**config.mk**
```make
export PLATFORM = ihp-sg13g2
export DESIGN_NAME = ps2_key_decoder
export DESIGN_NICKNAME = d
export VERILOG_FILES = /design/src/rtl/ps2_key_decoder.sv
export SDC_FILE = /design/constraint.sdc
export NUM_CORES = 1
export LEC_CHECK = 0
export ABC_CLOCK_PERIOD_IN_PS = 1800
export CAP_MARGIN = 0
export CORE_UTILIZATION = 57
export CTS_CLUSTER_DIAMETER = 200
export DETAILED_ROUTE_END_ITERATION = 6
export DONT_BUFFER_PORTS = 1
export PLACE_DENSITY = 0.78
export SLEW_MARGIN = 5
export SYNTH_ARGS = -nofsm -noshare
export SYNTH_HDL_FRONTEND = slang
export SYNTH_SLANG_ARGS = --single-unit
```
**constraint.sdc**
```tcl
create_clock -name clk -period 1.8 [get_ports clk]
set_input_delay 0.54 -clock clk [delete_from_list [all_inputs] [get_ports clk]]
set_output_delay 0.54 -clock clk [all_outputs]
set_load 0.1 [all_outputs]
```
**src/rtl/ps2_key_decoder.sv**
```systemverilog
// PS/2 set-2 scan-code decoder: prefix tracking, shift/caps state, ASCII translation
// and a small show-ahead FIFO of key events.
module ps2_key_decoder #(
    parameter int DEPTH = 4
) (
    input  logic                     clk,
    input  logic                     reset,
    input  logic [7:0]               rx_data,
    input  logic                     read_data,
    input  logic                     err,
    input  logic                     out_ready,
    output logic                     out_valid,
    output logic [7:0]               out_data,
    output logic                     overflow,
    output logic                     caps_on,
    output logic [$clog2(DEPTH):0]   fifo_count
);
    localparam int AW = $clog2(DEPTH);
    localparam int CW = AW + 1;

    typedef enum logic [1:0] {ST_IDLE, ST_E0, ST_F0, ST_E0F0} state_t;

    state_t         state_reg, state_next;
    logic           lshift_reg, lshift_next;
    logic           rshift_reg, rshift_next;
    logic           caps_held_reg, caps_held_next;
    logic           caps_reg, caps_next;
    logic           ev_valid_reg, ev_valid_next;
    logic [7:0]     ev_ascii_reg, ev_ascii_next;

    logic [7:0]     mem [DEPTH];
    logic [AW-1:0]  wr_ptr_reg, rd_ptr_reg;
    logic [CW-1:0]  count_reg;
    logic           overflow_reg;

    logic           is_letter, is_fixed;
    logic [7:0]     lower_ascii, fixed_ascii;
    logic           push, pop, wr_en;

    // Lowercase letter lookup plus the case-independent keys.
    always_comb begin
        is_letter   = 1'b1;
        lower_ascii = 8'h00;
        case (rx_data)
            8'h1C: lower_ascii = 8'h61;  8'h32: lower_ascii = 8'h62;
            8'h21: lower_ascii = 8'h63;  8'h23: lower_ascii = 8'h64;
            8'h24: lower_ascii = 8'h65;  8'h2B: lower_ascii = 8'h66;
            8'h34: lower_ascii = 8'h67;  8'h33: lower_ascii = 8'h68;
            8'h43: lower_ascii = 8'h69;  8'h3B: lower_ascii = 8'h6A;
            8'h42: lower_ascii = 8'h6B;  8'h4B: lower_ascii = 8'h6C;
            8'h3A: lower_ascii = 8'h6D;  8'h31: lower_ascii = 8'h6E;
            8'h44: lower_ascii = 8'h6F;  8'h4D: lower_ascii = 8'h70;
            8'h15: lower_ascii = 8'h71;  8'h2D: lower_ascii = 8'h72;
            8'h1B: lower_ascii = 8'h73;  8'h2C: lower_ascii = 8'h74;
            8'h3C: lower_ascii = 8'h75;  8'h2A: lower_ascii = 8'h76;
            8'h1D: lower_ascii = 8'h77;  8'h22: lower_ascii = 8'h78;
            8'h35: lower_ascii = 8'h79;  8'h1A: lower_ascii = 8'h7A;
            default: is_letter = 1'b0;
        endcase

        is_fixed    = 1'b1;
        fixed_ascii = 8'h00;
        case (rx_data)
            8'h45: fixed_ascii = 8'h30;  8'h16: fixed_ascii = 8'h31;
            8'h1E: fixed_ascii = 8'h32;  8'h26: fixed_ascii = 8'h33;
            8'h25: fixed_ascii = 8'h34;  8'h2E: fixed_ascii = 8'h35;
            8'h36: fixed_ascii = 8'h36;  8'h3D: fixed_ascii = 8'h37;
            8'h3E: fixed_ascii = 8'h38;  8'h46: fixed_ascii = 8'h39;
            8'h29: fixed_ascii = 8'h20;  8'h5A: fixed_ascii = 8'h0D;
            8'h66: fixed_ascii = 8'h08;
            default: is_fixed = 1'b0;
        endcase
    end

    always_comb begin
        state_next     = state_reg;
        lshift_next    = lshift_reg;
        rshift_next    = rshift_reg;
        caps_held_next = caps_held_reg;
        caps_next      = caps_reg;
        ev_valid_next  = 1'b0;
        ev_ascii_next  = ev_ascii_reg;
        if (read_data) begin
            if (err) begin
                state_next = ST_IDLE;
            end else begin
                case (state_reg)
                    ST_IDLE: begin
                        if (rx_data == 8'hF0) begin
                            state_next = ST_F0;
                        end else if (rx_data == 8'hE0) begin
                            state_next = ST_E0;
                        end else begin
                            // Translation uses modifier state from before this byte.
                            if (is_letter) begin
                                ev_valid_next = 1'b1;
                                ev_ascii_next = ((lshift_reg | rshift_reg) ^ caps_reg) ?
                                                (lower_ascii - 8'h20) : lower_ascii;
                            end else if (is_fixed) begin
                                ev_valid_next = 1'b1;
                                ev_ascii_next = fixed_ascii;
                            end
                            if (rx_data == 8'h12) lshift_next = 1'b1;
                            if (rx_data == 8'h59) rshift_next = 1'b1;
                            if (rx_data == 8'h58) begin
                                caps_held_next = 1'b1;
                                if (!caps_held_reg) caps_next = ~caps_reg;
                            end
                        end
                    end
                    ST_E0:   state_next = (rx_data == 8'hF0) ? ST_E0F0 : ST_IDLE;
                    ST_E0F0: state_next = ST_IDLE;
                    ST_F0: begin
                        state_next = ST_IDLE;
                        if (rx_data == 8'h12) lshift_next    = 1'b0;
                        if (rx_data == 8'h59) rshift_next    = 1'b0;
                        if (rx_data == 8'h58) caps_held_next = 1'b0;
                    end
                    default: state_next = ST_IDLE;
                endcase
            end
        end
    end

    always_ff @(posedge clk) begin
        if (reset) begin
            state_reg     <= ST_IDLE;
            lshift_reg    <= 1'b0;
            rshift_reg    <= 1'b0;
            caps_held_reg <= 1'b0;
            caps_reg      <= 1'b0;
            ev_valid_reg  <= 1'b0;
            ev_ascii_reg  <= 8'h00;
        end else begin
            state_reg     <= state_next;
            lshift_reg    <= lshift_next;
            rshift_reg    <= rshift_next;
            caps_held_reg <= caps_held_next;
            caps_reg      <= caps_next;
            ev_valid_reg  <= ev_valid_next;
            ev_ascii_reg  <= ev_ascii_next;
        end
    end

    // A full FIFO still accepts a push when the head leaves on the same edge.
    assign push  = ev_valid_reg;
    assign pop   = out_valid & out_ready;
    assign wr_en = push & ((count_reg < CW'(DEPTH)) | pop);

    always_ff @(posedge clk) begin
        if (reset) begin
            wr_ptr_reg   <= '0;
            rd_ptr_reg   <= '0;
            count_reg    <= '0;
            overflow_reg <= 1'b0;
        end else begin
            if (wr_en) begin
                mem[wr_ptr_reg] <= ev_ascii_reg;
                wr_ptr_reg      <= wr_ptr_reg + 1'b1;
            end
            if (pop) rd_ptr_reg <= rd_ptr_reg + 1'b1;
            if (push && !wr_en) overflow_reg <= 1'b1;
            count_reg <= count_reg + CW'(wr_en) - CW'(pop);
        end
    end

    assign out_valid  = (count_reg != '0);
    assign out_data   = out_valid ? mem[rd_ptr_reg] : 8'h00;
    assign overflow   = overflow_reg;
    assign caps_on    = caps_reg;
    assign fifo_count = count_reg;
endmodule
```
==> impl_results.rst, run 1 <==
.. list-table::
   :header-rows: 1

   * - Metric
     - Value
   * - Power per Cell Area
     - 318 nW/um^2
   * - Boundary Pins
     - 27
   * - Average wire per cell in the routed design
     - 23.2 um
   * - Number of max-cap violations
     - 0
   * - RSZ-0062 raised after global routing
     - false
   * - Synthesis-to-finish area growth
     - 6.81%
   * - Cells along the critical path
     - mux4_1, nor2b_1, buf_8
   * - Crit Reg-Reg Endpoint
     - fifo_count[1]
   * - Flip-flop and latch count after synthesis
     - 52
   * - DPL Wire Length
     - 8.53 mm
   * - Flip-flop count of the largest register, all copies and words added
     - 28
   * - Critical path launch point type
     - flop
   * - Final hold slack
     - 0.292 ns
   * - Router iterations before antenna repair
     - 4
   * - Min-Delay Path Depth
     - 2
   * - Starting Density
     - about three fifths
   * - Required @ worst endpoint
     - 1.26 ns
   * - Fraction of layout cells with a size suffix above 1
     - 6.42%
   * - Post-route minimum period
     - 1.57 ns
   * - Overall die width
     - 141 um
   * - Overall power consumption
     - roughly 2.2 mW
   * - Root buffer selected by CTS
     - sg13g2_buf_4
   * - Setup slack after layout
     - between 0.2 and 0.25 ns
   * - Post-CTS Repair Setup Buffers
     - 0
   * - Share of the cycle needed by the critical path after routing
     - 87.3%
   * - Headroom to the max-slew limit
     - 78.6%
   * - Num CTS Buffers
     - 9
   * - Crit-path slowest cell
     - sg13g2_dfrbpq_2
   * - Leak
     - 274 nW
   * - Hold Path Sink
     - mem[2][0]
   * - Nets
     - 478
   * - Setup tns final
     - 0 ns
   * - Mean post-synth cell area
     - roughly 15 sq um
   * - Setup clock skew after layout
     - 0.00451 ns
   * - Clock tree sinks
     - 52
   * - Metal4 WL
     - about 790 um
   * - DRC Markers
     - 0
   * - Total Die Area
     - 19700 sq um
   * - Number of tapcells
     - 0
   * - Count of nets left with antenna violations after detail routing
     - 0
   * - Worst reg2reg path startpoint
     - fifo_count[2]
   * - Antenna violations before repair
     - 0
   * - Final setup violation count
     - 0
   * - Hold Crit Class
     - reg -> reg
   * - Final Max Tran Viols
     - 0
   * - Worst IR Drop VDD
     - 2.70 mV
   * - Antenna cell count
     - 0
   * - Minimum setup slack after placement
     - 0.0351 ns
   * - Proportion of synthesized chip area in sequential cells
     - about two fifths
   * - Dominant cell type by area after synthesis
     - sg13g2_dfrbpq_1
   * - Std-Cell Core Area
     - 10700 sq um
   * - Max-fanout violation count
     - 0
   * - Post-Synthesis Cell Area
     - roughly 6300 sq um
   * - Area share of the largest cell type after synthesis
     - about two fifths
   * - Max clock buf depth
     - 2
   * - Status
     - finished, final reports clean
   * - Transition at the pin with the smallest max-transition slack
     - approximately 0.54 ns
   * - Leading cell type in the layout, fill and taps excluded
     - sg13g2_tiehi
   * - Leftover overflow at the end of global routing
     - 0
   * - Top fanout value on the critical path
     - 7
   * - Cell Rows
     - 27
   * - Upper clock frequency limit
     - 0.637 GHz
   * - Yosys Warn Count
     - 1
   * - Hold wc startpoint
     - mem[2][0]
   * - Placement-stage cell area
     - 6620 sq um
   * - Maximum number of pins on one net before global-route repair
     - 25
   * - Biggest area contributors in the synthesized netlist
     - sg13g2_dfrbpq_1 (40%), sg13g2_o21ai_1 (5.4%), sg13g2_mux2_1 (5.1%)
   * - Non-filler instance count after layout
     - 467
   * - Depth of the most critical reg-to-reg path
     - 6
   * - Register clock-pin slew on the reported worst setup and hold paths
     - approximately 0.050 ns
   * - Sum of routed wire segments on Metal2
     - 5.76 mm
   * - Final routed wirelength across all metal layers
     - roughly 11 mm
   * - Die height
     - 141 um
   * - Post-Place Cells
     - 454
   * - Number of standard cells after synthesis
     - just over 400
   * - Cell variety after synth
     - 38
   * - Final Hold Violating Endpoints
     - 0
   * - Via density per instance
     - 6.34
   * - Overall via count from detail_route
     - 2959
   * - RePlAce Congestion
     - 0.475
   * - Via count of the first global-routing pass
     - 2892
   * - Area of all placed cells without fillers
     - approximately 6800 sq um
   * - Critical path capture point type
     - primary output
   * - Count of buffers inserted at the top-level ports
     - 0
   * - TritonCTS clock tree
     - done
   * - Metal3 layer wire length in the routed design
     - between 4 and 5 mm
   * - Starting DRT DRC Count
     - 252
   * - Worst-case register-to-register setup slack
     - 0.51 ns
   * - Crit path arrival time
     - slightly above 1 ns
   * - Maximum single-stage delay on the critical path
     - 0.31 ns
   * - Most frequent cells in the layout
     - sg13g2_tiehi (52), sg13g2_dfrbpq_1 (51), sg13g2_nor2_1 (39), sg13g2_o21ai_1 (38), sg13g2_nand2_1 (31)
   * - All-layer global routing usage
     - 7.80%
   * - Wire length of the first global-routing pass
     - 17.9 mm
   * - Clock insertion delay at the later pin of the skew report
     - 0.23 ns
   * - Maximum level of the CTS H-tree
     - 3
   * - Final core occ
     - between 60% and 70%
   * - Type of the setup path with the least slack
     - reg -> out
-- where the power goes --
part | switching, mW | internal (mW)
clock | 0.241 | 0.191
sequential | 0.00508 | 1.57
combinational | 0.0876 | 0.0593
-- cells by family (layout without fill, tap and decap cells) --
group	Yosys count	after routing	share of synthesized area, %
muxes	26	26	9.95
and+or+nand+nor	193	193	28.0
AOI/OAI and AO/OA	73	73	11.4
DFF	52	52	40.2
other	2	53	0.229
xor gates and xnor gates	8	8	1.83
buffers and inverters	56	62	8.44
-- critical path, delay by kind of cell, from the launching register on --
family | cells | cell delay [ns]
AND/OR/NAND/NOR | 1 | 0.09
buffers and inverters | 1 | 0.12
flip-flops | 1 | 0.31
multiplexers | 1 | 0.28
-- final cells by class --
type / count / area (sq um)
Clock buffer: 9 / 131
Clock inverter: 4 / 21.8
Fill cell: 570 / 3950
Inverter: 20 / 109
Multi-Input combinational cell: 300 / 3250
Sequential cell: 52 / 2550
Tie cell: 53 / 385
Timing Repair Buffer: 29 / 334
-- synthesized netlist by cell type --
cell type / n
sg13g2_dfrbpq_1: 52
sg13g2_nor2_2: 1
sg13g2_nand3_1: 14
sg13g2_nor3_2: 2
sg13g2_nor2b_1: 18
sg13g2_nor4_1: 14
sg13g2_buf_2: 5
sg13g2_tiehi: 1
sg13g2_xnor2_1: 5
sg13g2_nor2b_2: 3
sg13g2_and4_1: 1
sg13g2_mux4_1: 8
sg13g2_nand2b_1: 18
sg13g2_nand3b_1: 5
sg13g2_and3_1: 2
sg13g2_or2_2: 2
sg13g2_inv_1: 20
sg13g2_a21oi_1: 18
sg13g2_or3_1: 2
sg13g2_a21o_1: 4
sg13g2_and2_1: 5
sg13g2_or4_1: 4
sg13g2_or2_1: 3
sg13g2_buf_1: 17
sg13g2_nand2_1: 31
sg13g2_buf_8: 6
sg13g2_nand2_2: 1
sg13g2_o21ai_1: 38
sg13g2_xor2_1: 3
sg13g2_tielo: 1
sg13g2_nand4_1: 12
sg13g2_buf_4: 8
sg13g2_nand2b_2: 2
sg13g2_mux2_1: 18
sg13g2_nor2_1: 39
sg13g2_nor3_1: 14
sg13g2_a22oi_1: 6
sg13g2_a221oi_1: 7
-- worst max-delay path by stage --
stage	start	end	depth (start not counted)
2_1_floorplan	fifo_count[2]	out_data[0]	3
3_3_place_gp	rx_data[6]	ev_ascii_reg[1]	8
3_5_place_dp	rx_data[6]	ev_ascii_reg[3]	8
4_1_cts	flop	out_data[3]	3
5_1_grt	fifo_count[1]	out_data[5]	4
6_report	flop	out_data[3]	3
-- routing by layer --
layer	track usage, %	part of all wire, %	up-vias
Metal5	0	0	-
Metal4	0.425	7.3	0
Metal3	10.9	39	127
Metal2	21.2	53	1293
Metal1	-	-	1539
-- timing repair --
item / in CTS / in global routing
gates resized for setup: 0 / 1
hold buffers: 0 / 0
setup endpoints to repair: 0 / 1
(Power assumes the default switching activity.)
==> run 2, diff against run 1 <==
Settings changed: CORE_MARGIN set to 22, SETUP_SLACK_MARGIN set to 0.3, SKIP_LAST_GASP set to 1.
==> impl_results.rst, run 2 (synthesis gave the netlist of run 1 again) <==
.. list-table::
   :header-rows: 1

   * - Metric
     - Value
   * - Status
     - finished, final reports clean
   * - Worst IR Drop VDD
     - 1.79 mV (-34%)
   * - Starting Density
     - 59.1% (unchanged)
   * - Max-fanout violation count
     - 0 (unchanged)
   * - RSZ-0062 raised after global routing
     - true
   * - Cell Rows
     - 27 (unchanged)
   * - Clock tree sinks
     - 52 (unchanged)
   * - Number of tapcells
     - 0 (unchanged)
   * - Count of nets left with antenna violations after detail routing
     - 0 (unchanged)
   * - Top Metal Used
     - Metal4
   * - Die height
     - 150 um (+6.4%)
   * - Maximum number of pins on one net before global-route repair
     - 25 (unchanged)
   * - Non-filler instance count after layout
     - 485 (+3.9%)
   * - Worst reg2reg path startpoint
     - fifo_count[2]
   * - Flip-flop count of the largest register, all copies and words added
     - 28 (unchanged)
   * - Transition at the pin with the smallest max-transition slack
     - 0.540 ns (+0.00231 ns)
   * - Power per Cell Area
     - 310 nW/um^2 (-2.6%)
   * - Most frequent cells in the layout
     - sg13g2_tiehi (52), sg13g2_dfrbpq_1 (48), sg13g2_o21ai_1 (38), sg13g2_nor2_1 (37), sg13g2_buf_1 (35)
   * - Antenna cell count
     - 0 (unchanged)
   * - Metal4 WL
     - 827 um (+4.7%)
   * - Critical path launch point type
     - input port
   * - Setup slack after layout
     - 0.285 ns (+0.0557 ns)
   * - Hold wc startpoint
     - mem[1][4]
   * - Overall die width
     - 150 um (+6.4%)
   * - Min-Delay Path Depth
     - 2 (unchanged)
   * - Clock insertion delay at the later pin of the skew report
     - 0.23 ns (about the same)
   * - Leading cell type in the layout, fill and taps excluded
     - sg13g2_tiehi
   * - Final routed wirelength across all metal layers
     - 11.6 mm (+7.4%)
   * - Type of the setup path with the least slack
     - in -> reg
   * - Nets
     - 496 (+3.8%)
   * - Metal3 layer wire length in the routed design
     - 4.71 mm (+10%)
   * - Top fanout value on the critical path
     - 11 (+4)
   * - Wire length of the first global-routing pass
     - 18.6 mm (+3.5%)
   * - Headroom to the max-slew limit
     - 78.5% (-0.092 points)
   * - Sum of routed wire segments on Metal2
     - 6.08 mm (+5.5%)
   * - Leftover overflow at the end of global routing
     - 0 (unchanged)
   * - Share of the cycle needed by the critical path after routing
     - 84.2% (-3.1 points)
   * - Leak
     - 267 nW (-2.3%)
   * - Hold Crit Class
     - reg -> reg
   * - Starting DRT DRC Count
     - 361 (+43%)
   * - Num CTS Buffers
     - 9 (unchanged)
   * - Std-Cell Core Area
     - 10700 sq um (unchanged)
   * - TritonCTS clock tree
     - done
   * - Root buffer selected by CTS
     - sg13g2_buf_4
   * - Depth of the most critical reg-to-reg path
     - 6 (unchanged)
   * - Hold Path Sink
     - mem[1][4]
   * - RePlAce Congestion
     - 0.495 (+4.3%)
   * - Crit Reg-Reg Endpoint
     - fifo_count[1]
   * - Final Hold Violating Endpoints
     - 0 (unchanged)
   * - Final Max Tran Viols
     - 0 (unchanged)
   * - Upper clock frequency limit
     - 0.660 GHz (+3.7%)
   * - Fraction of layout cells with a size suffix above 1
     - 10.5% (+4.1 points)
   * - Maximum level of the CTS H-tree
     - 3 (unchanged)
   * - Minimum setup slack after placement
     - -0.0505 ns (-0.0856 ns)
   * - Register clock-pin slew on the reported worst setup and hold paths
     - 0.05 ns (about the same)
   * - Number of max-cap violations
     - 0 (unchanged)
   * - Worst-case register-to-register setup slack
     - 0.45 ns (-0.06 ns)
   * - Total Die Area
     - 22400 sq um (+13%)
   * - Final core occ
     - 65.5% (+2.3 points)
   * - Max clock buf depth
     - 2 (unchanged)
   * - DRC Markers
     - 0 (unchanged)
   * - Average wire per cell in the routed design
     - 23.9 um (+3.4%)
   * - All-layer global routing usage
     - 7.19% (-0.61 points)
   * - Post-route minimum period
     - 1.52 ns (-0.0557 ns)
   * - Via count of the first global-routing pass
     - 2988 (+3.3%)
   * - Critical path capture point type
     - flop
   * - Setup clock skew after layout
     - 0.00621 ns (+0.00170 ns)
   * - Via density per instance
     - 6.64 (+4.7%)
   * - Synthesis-to-finish area growth
     - 10.8%
   * - Crit path arrival time
     - 1.61 ns (+0.58 ns)
   * - Post-Place Cells
     - 453 (-0.22%)
   * - Antenna violations before repair
     - 0 (unchanged)
   * - DPL Wire Length
     - 8.72 mm (+2.3%)
   * - Boundary Pins
     - 27 (unchanged)
   * - Router iterations before antenna repair
     - 5 (+1)
   * - Final setup violation count
     - 0 (unchanged)
   * - Overall via count from detail_route
     - 3219 (+8.8%)
   * - Required @ worst endpoint
     - 1.90 ns (+0.64 ns)
   * - Count of buffers inserted at the top-level ports
     - 0 (unchanged)
run 2: cell types whose count changed in the layout (fill, tap and decap cells not counted), moves of 2 or more:
cell,before,now
sg13g2_dfrbpq_2,1,4
sg13g2_nor4_1,14,12
sg13g2_nor4_2,0,2
sg13g2_nor2_2,1,3
sg13g2_inv_1,24,22
sg13g2_nor2_1,39,37
sg13g2_dfrbpq_1,51,48
sg13g2_nor2b_2,3,11
sg13g2_buf_1,20,35
sg13g2_buf_2,1,3
sg13g2_nor2b_1,18,10
run 2: final cells by class:
cell class,count,area [sq um]
repair buffers,47,506
tie cells,53,385
inverters,20,116
fillers,526,3700
multi-input cells,300,3310
clock inverters,4,21.8
clock buffers,9,131
flip-flops and latches,52,2550
run 2: layer usage:
| layer | global-route usage (%) | vias up |
|---|---|---|
| Metal1 | - | 1573 |
| Metal2 | 19.6 | 1468 |
| Metal3 | 10.1 | 178 |
| Metal4 | 0.273 | 0 |
| Metal5 | 0 | - |
run 2: how the worst max path moves through the flow:
stage	start	slack [ns]	endpoint	cells after the start
6_report	rx_data[6]	0.28	ev_ascii_reg[4]	8
5_1_grt	flop	0.23	out_data[4]	4
4_1_cts	flop	0.28	out_data[4]	4
3_5_place_dp	rx_data[0]	-0.05	ev_ascii_reg[0]	7
3_3_place_gp	rx_data[0]	-0.01	ev_ascii_reg[2]	7
2_1_floorplan	rx_data[7]	0.11	ev_ascii_reg[6]	10
run 2: worst max-delay path, cell delays in order:
cell and delay [ns]:
sg13g2_or2_2 0.11, sg13g2_nor3_2 0.06, sg13g2_a221oi_1 0.18, sg13g2_nand4_1 0.16
sg13g2_or4_1 0.30, sg13g2_buf_1 0.09, sg13g2_buf_1 0.06, sg13g2_a221oi_1 0.11
run 2: report_power, final:
group | switching [mW] | internal [mW] | total, mW
clock network | 0.249 | 0.191 | 0.440
registers | 0.00475 | 1.57 | 1.58
logic | 0.0935 | 0.0674 | 0.161
run 2: what timing repair did:
item,in CTS,in global routing
resized for setup,3,5
endpoints found under the setup margin,14,13
setup buffers,4,15
hold buffers,0,0
pin swaps,1,16
endpoints found under the hold margin,0,0
run 2: stage by stage:
step	TNS [ns]	hold slack [ns]	area [sq um]	power, mW
6_report	0	0.288	7030	2.18
4_1_cts	0	0.290	6900	2.18
3_3_place_gp	-0.0255	0.271	6670	1.74
3_5_place_dp	-0.142	0.277	6670	1.74
2_1_floorplan	0	0.262	6870	1.77
5_1_grt	0	0.303	7030	2.25
==> run 3, diff against run 2 <==
Settings changed: ABC_AREA set to 1, ABC_CLOCK_PERIOD_IN_PS 1800 to 1450, CORE_UTILIZATION 57 to 62, PLACE_DENSITY 0.78 to 0.81.
Clock period 1.8 ns to 1.45 ns, I/O delays scaled along.
==> impl_results.rst, run 3 <==
.. list-table::
   :header-rows: 1

   * - Metric
     - Value
   * - Status
     - finished, final reports clean
   * - Starting DRT DRC Count
     - 277 (-23%)
   * - DPL Wire Length
     - 8.99 mm (+3.1%)
   * - Clock group share of total power
     - 14.9% (-5.3 points)
   * - Crit Reg-Reg Endpoint
     - ev_ascii_reg[5]
   * - Hold Path Sink
     - ev_ascii_reg[6]
   * - Maximum level of the CTS H-tree
     - 3 (unchanged)
   * - Prevailing post-synth register cell
     - sg13g2_dfrbpq_1
   * - RSZ-0062 raised after global routing
     - true
   * - Final Hold Violating Endpoints
     - 0 (unchanged)
   * - Via count of the first global-routing pass
     - 3198 (+7.0%)
   * - Top-count cell post-synth
     - sg13g2_nand2_1
   * - Boundary Pins
     - 27 (unchanged)
   * - Final routed wirelength across all metal layers
     - 12.6 mm (+8.2%)
   * - Max-fanout violation count
     - 0 (unchanged)
   * - Hold wc startpoint
     - reset
   * - Leftover overflow at the end of global routing
     - 0 (unchanged)
   * - Hold-fix buffers at CTS
     - 0 (unchanged)
   * - Final Max Tran Viols
     - 0 (unchanged)
   * - Hold Crit Class
     - in -> reg
   * - Cell variety after synth
     - 28 (-26%)
   * - Antenna violations before repair
     - 0 (unchanged)
   * - Flip-flop count of the largest register, all copies and words added
     - 28 (unchanged)
   * - Overall power consumption
     - 3.85 mW (+77%)
   * - Fraction of layout cells with a size suffix above 1
     - 21.6% (+11 points)
   * - Critical path launch point type
     - flop
   * - Reported net switching power
     - 1.14 mW (+230%)
   * - Die height
     - 141 um (-5.9%)
   * - Buffers & Inverters on Critical Path
     - 3 (+1)
   * - Worst-case register-to-register setup slack
     - 0.26 ns (-0.19 ns)
   * - Router iterations before antenna repair
     - 4 (-1)
   * - Biggest area contributors in the synthesized netlist
     - sg13g2_dfrbpq_1 (44%), sg13g2_nand2_1 (10%), sg13g2_nor2_1 (7.6%)
   * - Setup slack after layout
     - 0.0666 ns (-0.218 ns)
   * - Upper clock frequency limit
     - 0.723 GHz
   * - Synthesis-to-finish area growth
     - 31.9%
   * - Maximum single-stage delay on the critical path
     - 0.21 ns (-0.09 ns)
   * - Type of the setup path with the least slack
     - reg -> out
   * - Headroom to the max-slew limit
     - 91.1% (+13 points)
   * - Most frequent cells in the layout
     - sg13g2_buf_1 (85), sg13g2_nand2_1 (67), sg13g2_tiehi (52), sg13g2_inv_1 (47), sg13g2_o21ai_1 (47)
   * - Register share of total power
     - 53.8% (-19 points)
   * - Non-filler instance count after layout
     - 620 (+28%)
   * - Std-Cell Core Area
     - 9120 sq um (-15%)
   * - Clock insertion delay at the later pin of the skew report
     - 0.23 ns (about the same)
   * - Worst reg2reg path startpoint
     - state_reg[1]
   * - Proportion of synthesized chip area in sequential cells
     - 43.9% (+3.8 points)
   * - Post-Synthesis Cell Area
     - 5800 sq um (-8.6%)
   * - Wire length of the first global-routing pass
     - 19.2 mm (+3.3%)
   * - Nets
     - 628 (+27%)
   * - Number of max-cap violations
     - 0 (unchanged)
   * - All-layer global routing usage
     - 8.34% (+1.2 points)
   * - Worst IR Drop VDD
     - 6.20 mV (+250%)
   * - Register clock-pin slew on the reported worst setup and hold paths
     - 0.05 ns (about the same)
   * - Flip-flop and latch count after synthesis
     - 52 (unchanged)
   * - Average wire per cell in the routed design
     - 20.3 um (-15%)
   * - Number of tapcells
     - 0 (unchanged)
   * - Top fanout value on the critical path
     - 7 (-4)
   * - Post-route minimum period
     - 1.38 ns
   * - Cells along the critical path
     - inv_4, buf_8, a21oi_2, o21ai_1, a21oi_2, buf_8
   * - Yosys Warn Count
     - 1 (unchanged)
   * - Number of standard cells after synthesis
     - 451 (+10%)
   * - Root buffer selected by CTS
     - sg13g2_buf_4
   * - TritonCTS clock tree
     - done
   * - Num CTS Buffers
     - 9 (unchanged)
   * - Depth of the most critical reg-to-reg path
     - 12 (+6)
   * - Setup clock skew after layout
     - 0.00612 ns (-0.0000856 ns)
   * - Share of total power consumed by net switching
     - 29.5% (+14 points)
   * - Leading cell type in the layout, fill and taps excluded
     - sg13g2_buf_1
   * - Share of the cycle needed by the critical path after routing
     - 95.4%
   * - Cell Rows
     - 25 (-7.4%)
   * - Crit path arrival time
     - 0.95 ns (-0.66 ns)
   * - Leak
     - 141 nW (-47%)
   * - Power per Cell Area
     - 503 nW/um^2 (+62%)
   * - Minimum setup slack after placement
     - -0.154 ns (-0.104 ns)
   * - Antenna cell count
     - 0 (unchanged)
   * - Logic pwr share
     - 31.3% (+24 points)
   * - Count of nets left with antenna violations after detail routing
     - 0 (unchanged)
   * - Gate family responsible for the most delay along the worst path
     - buffers and inverters
   * - Dominant cell type by area after synthesis
     - sg13g2_dfrbpq_1
   * - Starting Density
     - 63.6% (+4.5 points)
   * - Setup tns final
     - 0 ns (unchanged)
   * - Final setup violation count
     - 0 (unchanged)
   * - RePlAce Congestion
     - 0.467 (-5.8%)
   * - Maximum number of pins on one net before global-route repair
     - 14 (-44%)
   * - Area share of the largest cell type after synthesis
     - 43.9% (+3.8 points)
   * - DRC Markers
     - 0 (unchanged)
   * - Most numerous cell types in the synthesized netlist
     - sg13g2_nand2_1 (80), sg13g2_nor2_1 (61), sg13g2_dfrbpq_1 (52)
   * - Mean post-synth cell area
     - 12.9 sq um (-17%)
   * - Min-Delay Path Depth
     - 1 (-1)
   * - Crit-path slowest cell
     - sg13g2_dfrbpq_2
   * - Transition at the pin with the smallest max-transition slack
     - 0.222 ns (-0.317 ns)
   * - Internal power contribution
     - 2.71 mW (+48%)
   * - Max clock buf depth
     - 2 (unchanged)
   * - Post-Place Cells
     - 577 (+27%)
   * - Overall die width
     - 141 um (-5.9%)
   * - Via density per instance
     - 5.54 (-17%)
   * - Number of fill cells in the layout
     - 365 (-31%)
   * - Clock tree sinks
     - 52 (unchanged)
   * - Required @ worst endpoint
     - 1.02 ns (-0.88 ns)
   * - Count of buffers inserted at the top-level ports
     - 0 (unchanged)
   * - Critical path capture point type
     - primary output
   * - Total Die Area
     - 19800 sq um (-11%)
   * - Overall via count from detail_route
     - 3433 (+6.6%)
run 3: cell types whose count changed after synthesis, moves of 9 or more:
cell and delta:
sg13g2_nor2b_1 -11, sg13g2_nand3_1 +17, sg13g2_o21ai_1 +9, sg13g2_nand2_1 +49, sg13g2_mux2_1 -18, sg13g2_nor2_1 +22
sg13g2_nor4_1 -13, sg13g2_a21oi_1 +13, sg13g2_inv_1 +31
run 3: logic make-up after synthesis:
group,after synthesis,share of synthesized area (%)
AOI/OAI and AO/OA,81,12.9
xor gates and xnor gates,2,0.500
buffers and inverters,70,7.57
DFF,52,43.9
other,2,0.250
and+or+nand+nor,244,34.8
run 3: area by class of cell:
class                   instances  area [sq um]  share of cell area, %
inverters                      60           412                   5.38
repair buffers                112          1090                   14.2
tie cells                      53           385                   5.03
clock buffers                  12           152                   1.99
flip-flops and latches         52          2560                   33.4
multi-input cells             327          3040                   39.7
clock inverters                 4          21.8                  0.285
run 3: repair_timing:
| action | 4_1_cts | 5_1_grt |
|---|---|---|
| setup buffers | 12 | 15 |
| hold endpoints to repair | 0 | 0 |
| gates resized for setup | 34 | 24 |
| pin swaps | 17 | 21 |
| setup endpoints to repair | 22 | 41 |
run 3: stage by stage:
step | hold WS, ns | cell area [sq um] | util [%]
5_1_grt | 0.224 | 7650 | 83.9
3_3_place_gp | 0.277 | 7000 | 76.8
4_1_cts | 0.245 | 7440 | 81.6
6_report | 0.255 | 7650 | 83.9
3_5_place_dp | 0.278 | 7000 | 76.8
2_1_floorplan | 0.265 | 6330 | -
run 3: layer usage:
layer   wire length, um  vias to the layer above  track usage (%)
Metal5               49                        -                0
Metal4              665                        3           0.0950
Metal3             4650                      118             11.7
Metal2             7200                     1542             23.1
Metal1                -                     1770                -
run 3: worst max-delay path by stage:
stage	start	to	slack, ns	depth (start not counted)
after floorplan	fifo_count[2]	out_data[0]	-0.07	4
after global placement	rx_data[6]	ev_ascii_reg[0]	-0.06	11
after detailed placement	rx_data[0]	ev_ascii_reg[5]	-0.15	13
after CTS	flop	out_data[0]	0.06	5
after global routing	flop	out_data[2]	-0.02	6
final	flop	out_data[2]	0.07	6
run 3: power by group through the flow:
stage                     Combinational [mW]  Sequential [mW]  Clock (mW)
after global routing                    1.28             2.07       0.632
final                                   1.20             2.07       0.575
after global placement                 0.936             2.09           0
after floorplan                        0.602             2.19           0
after CTS                               1.05             2.07       0.588
after detailed placement               0.950             2.09           0
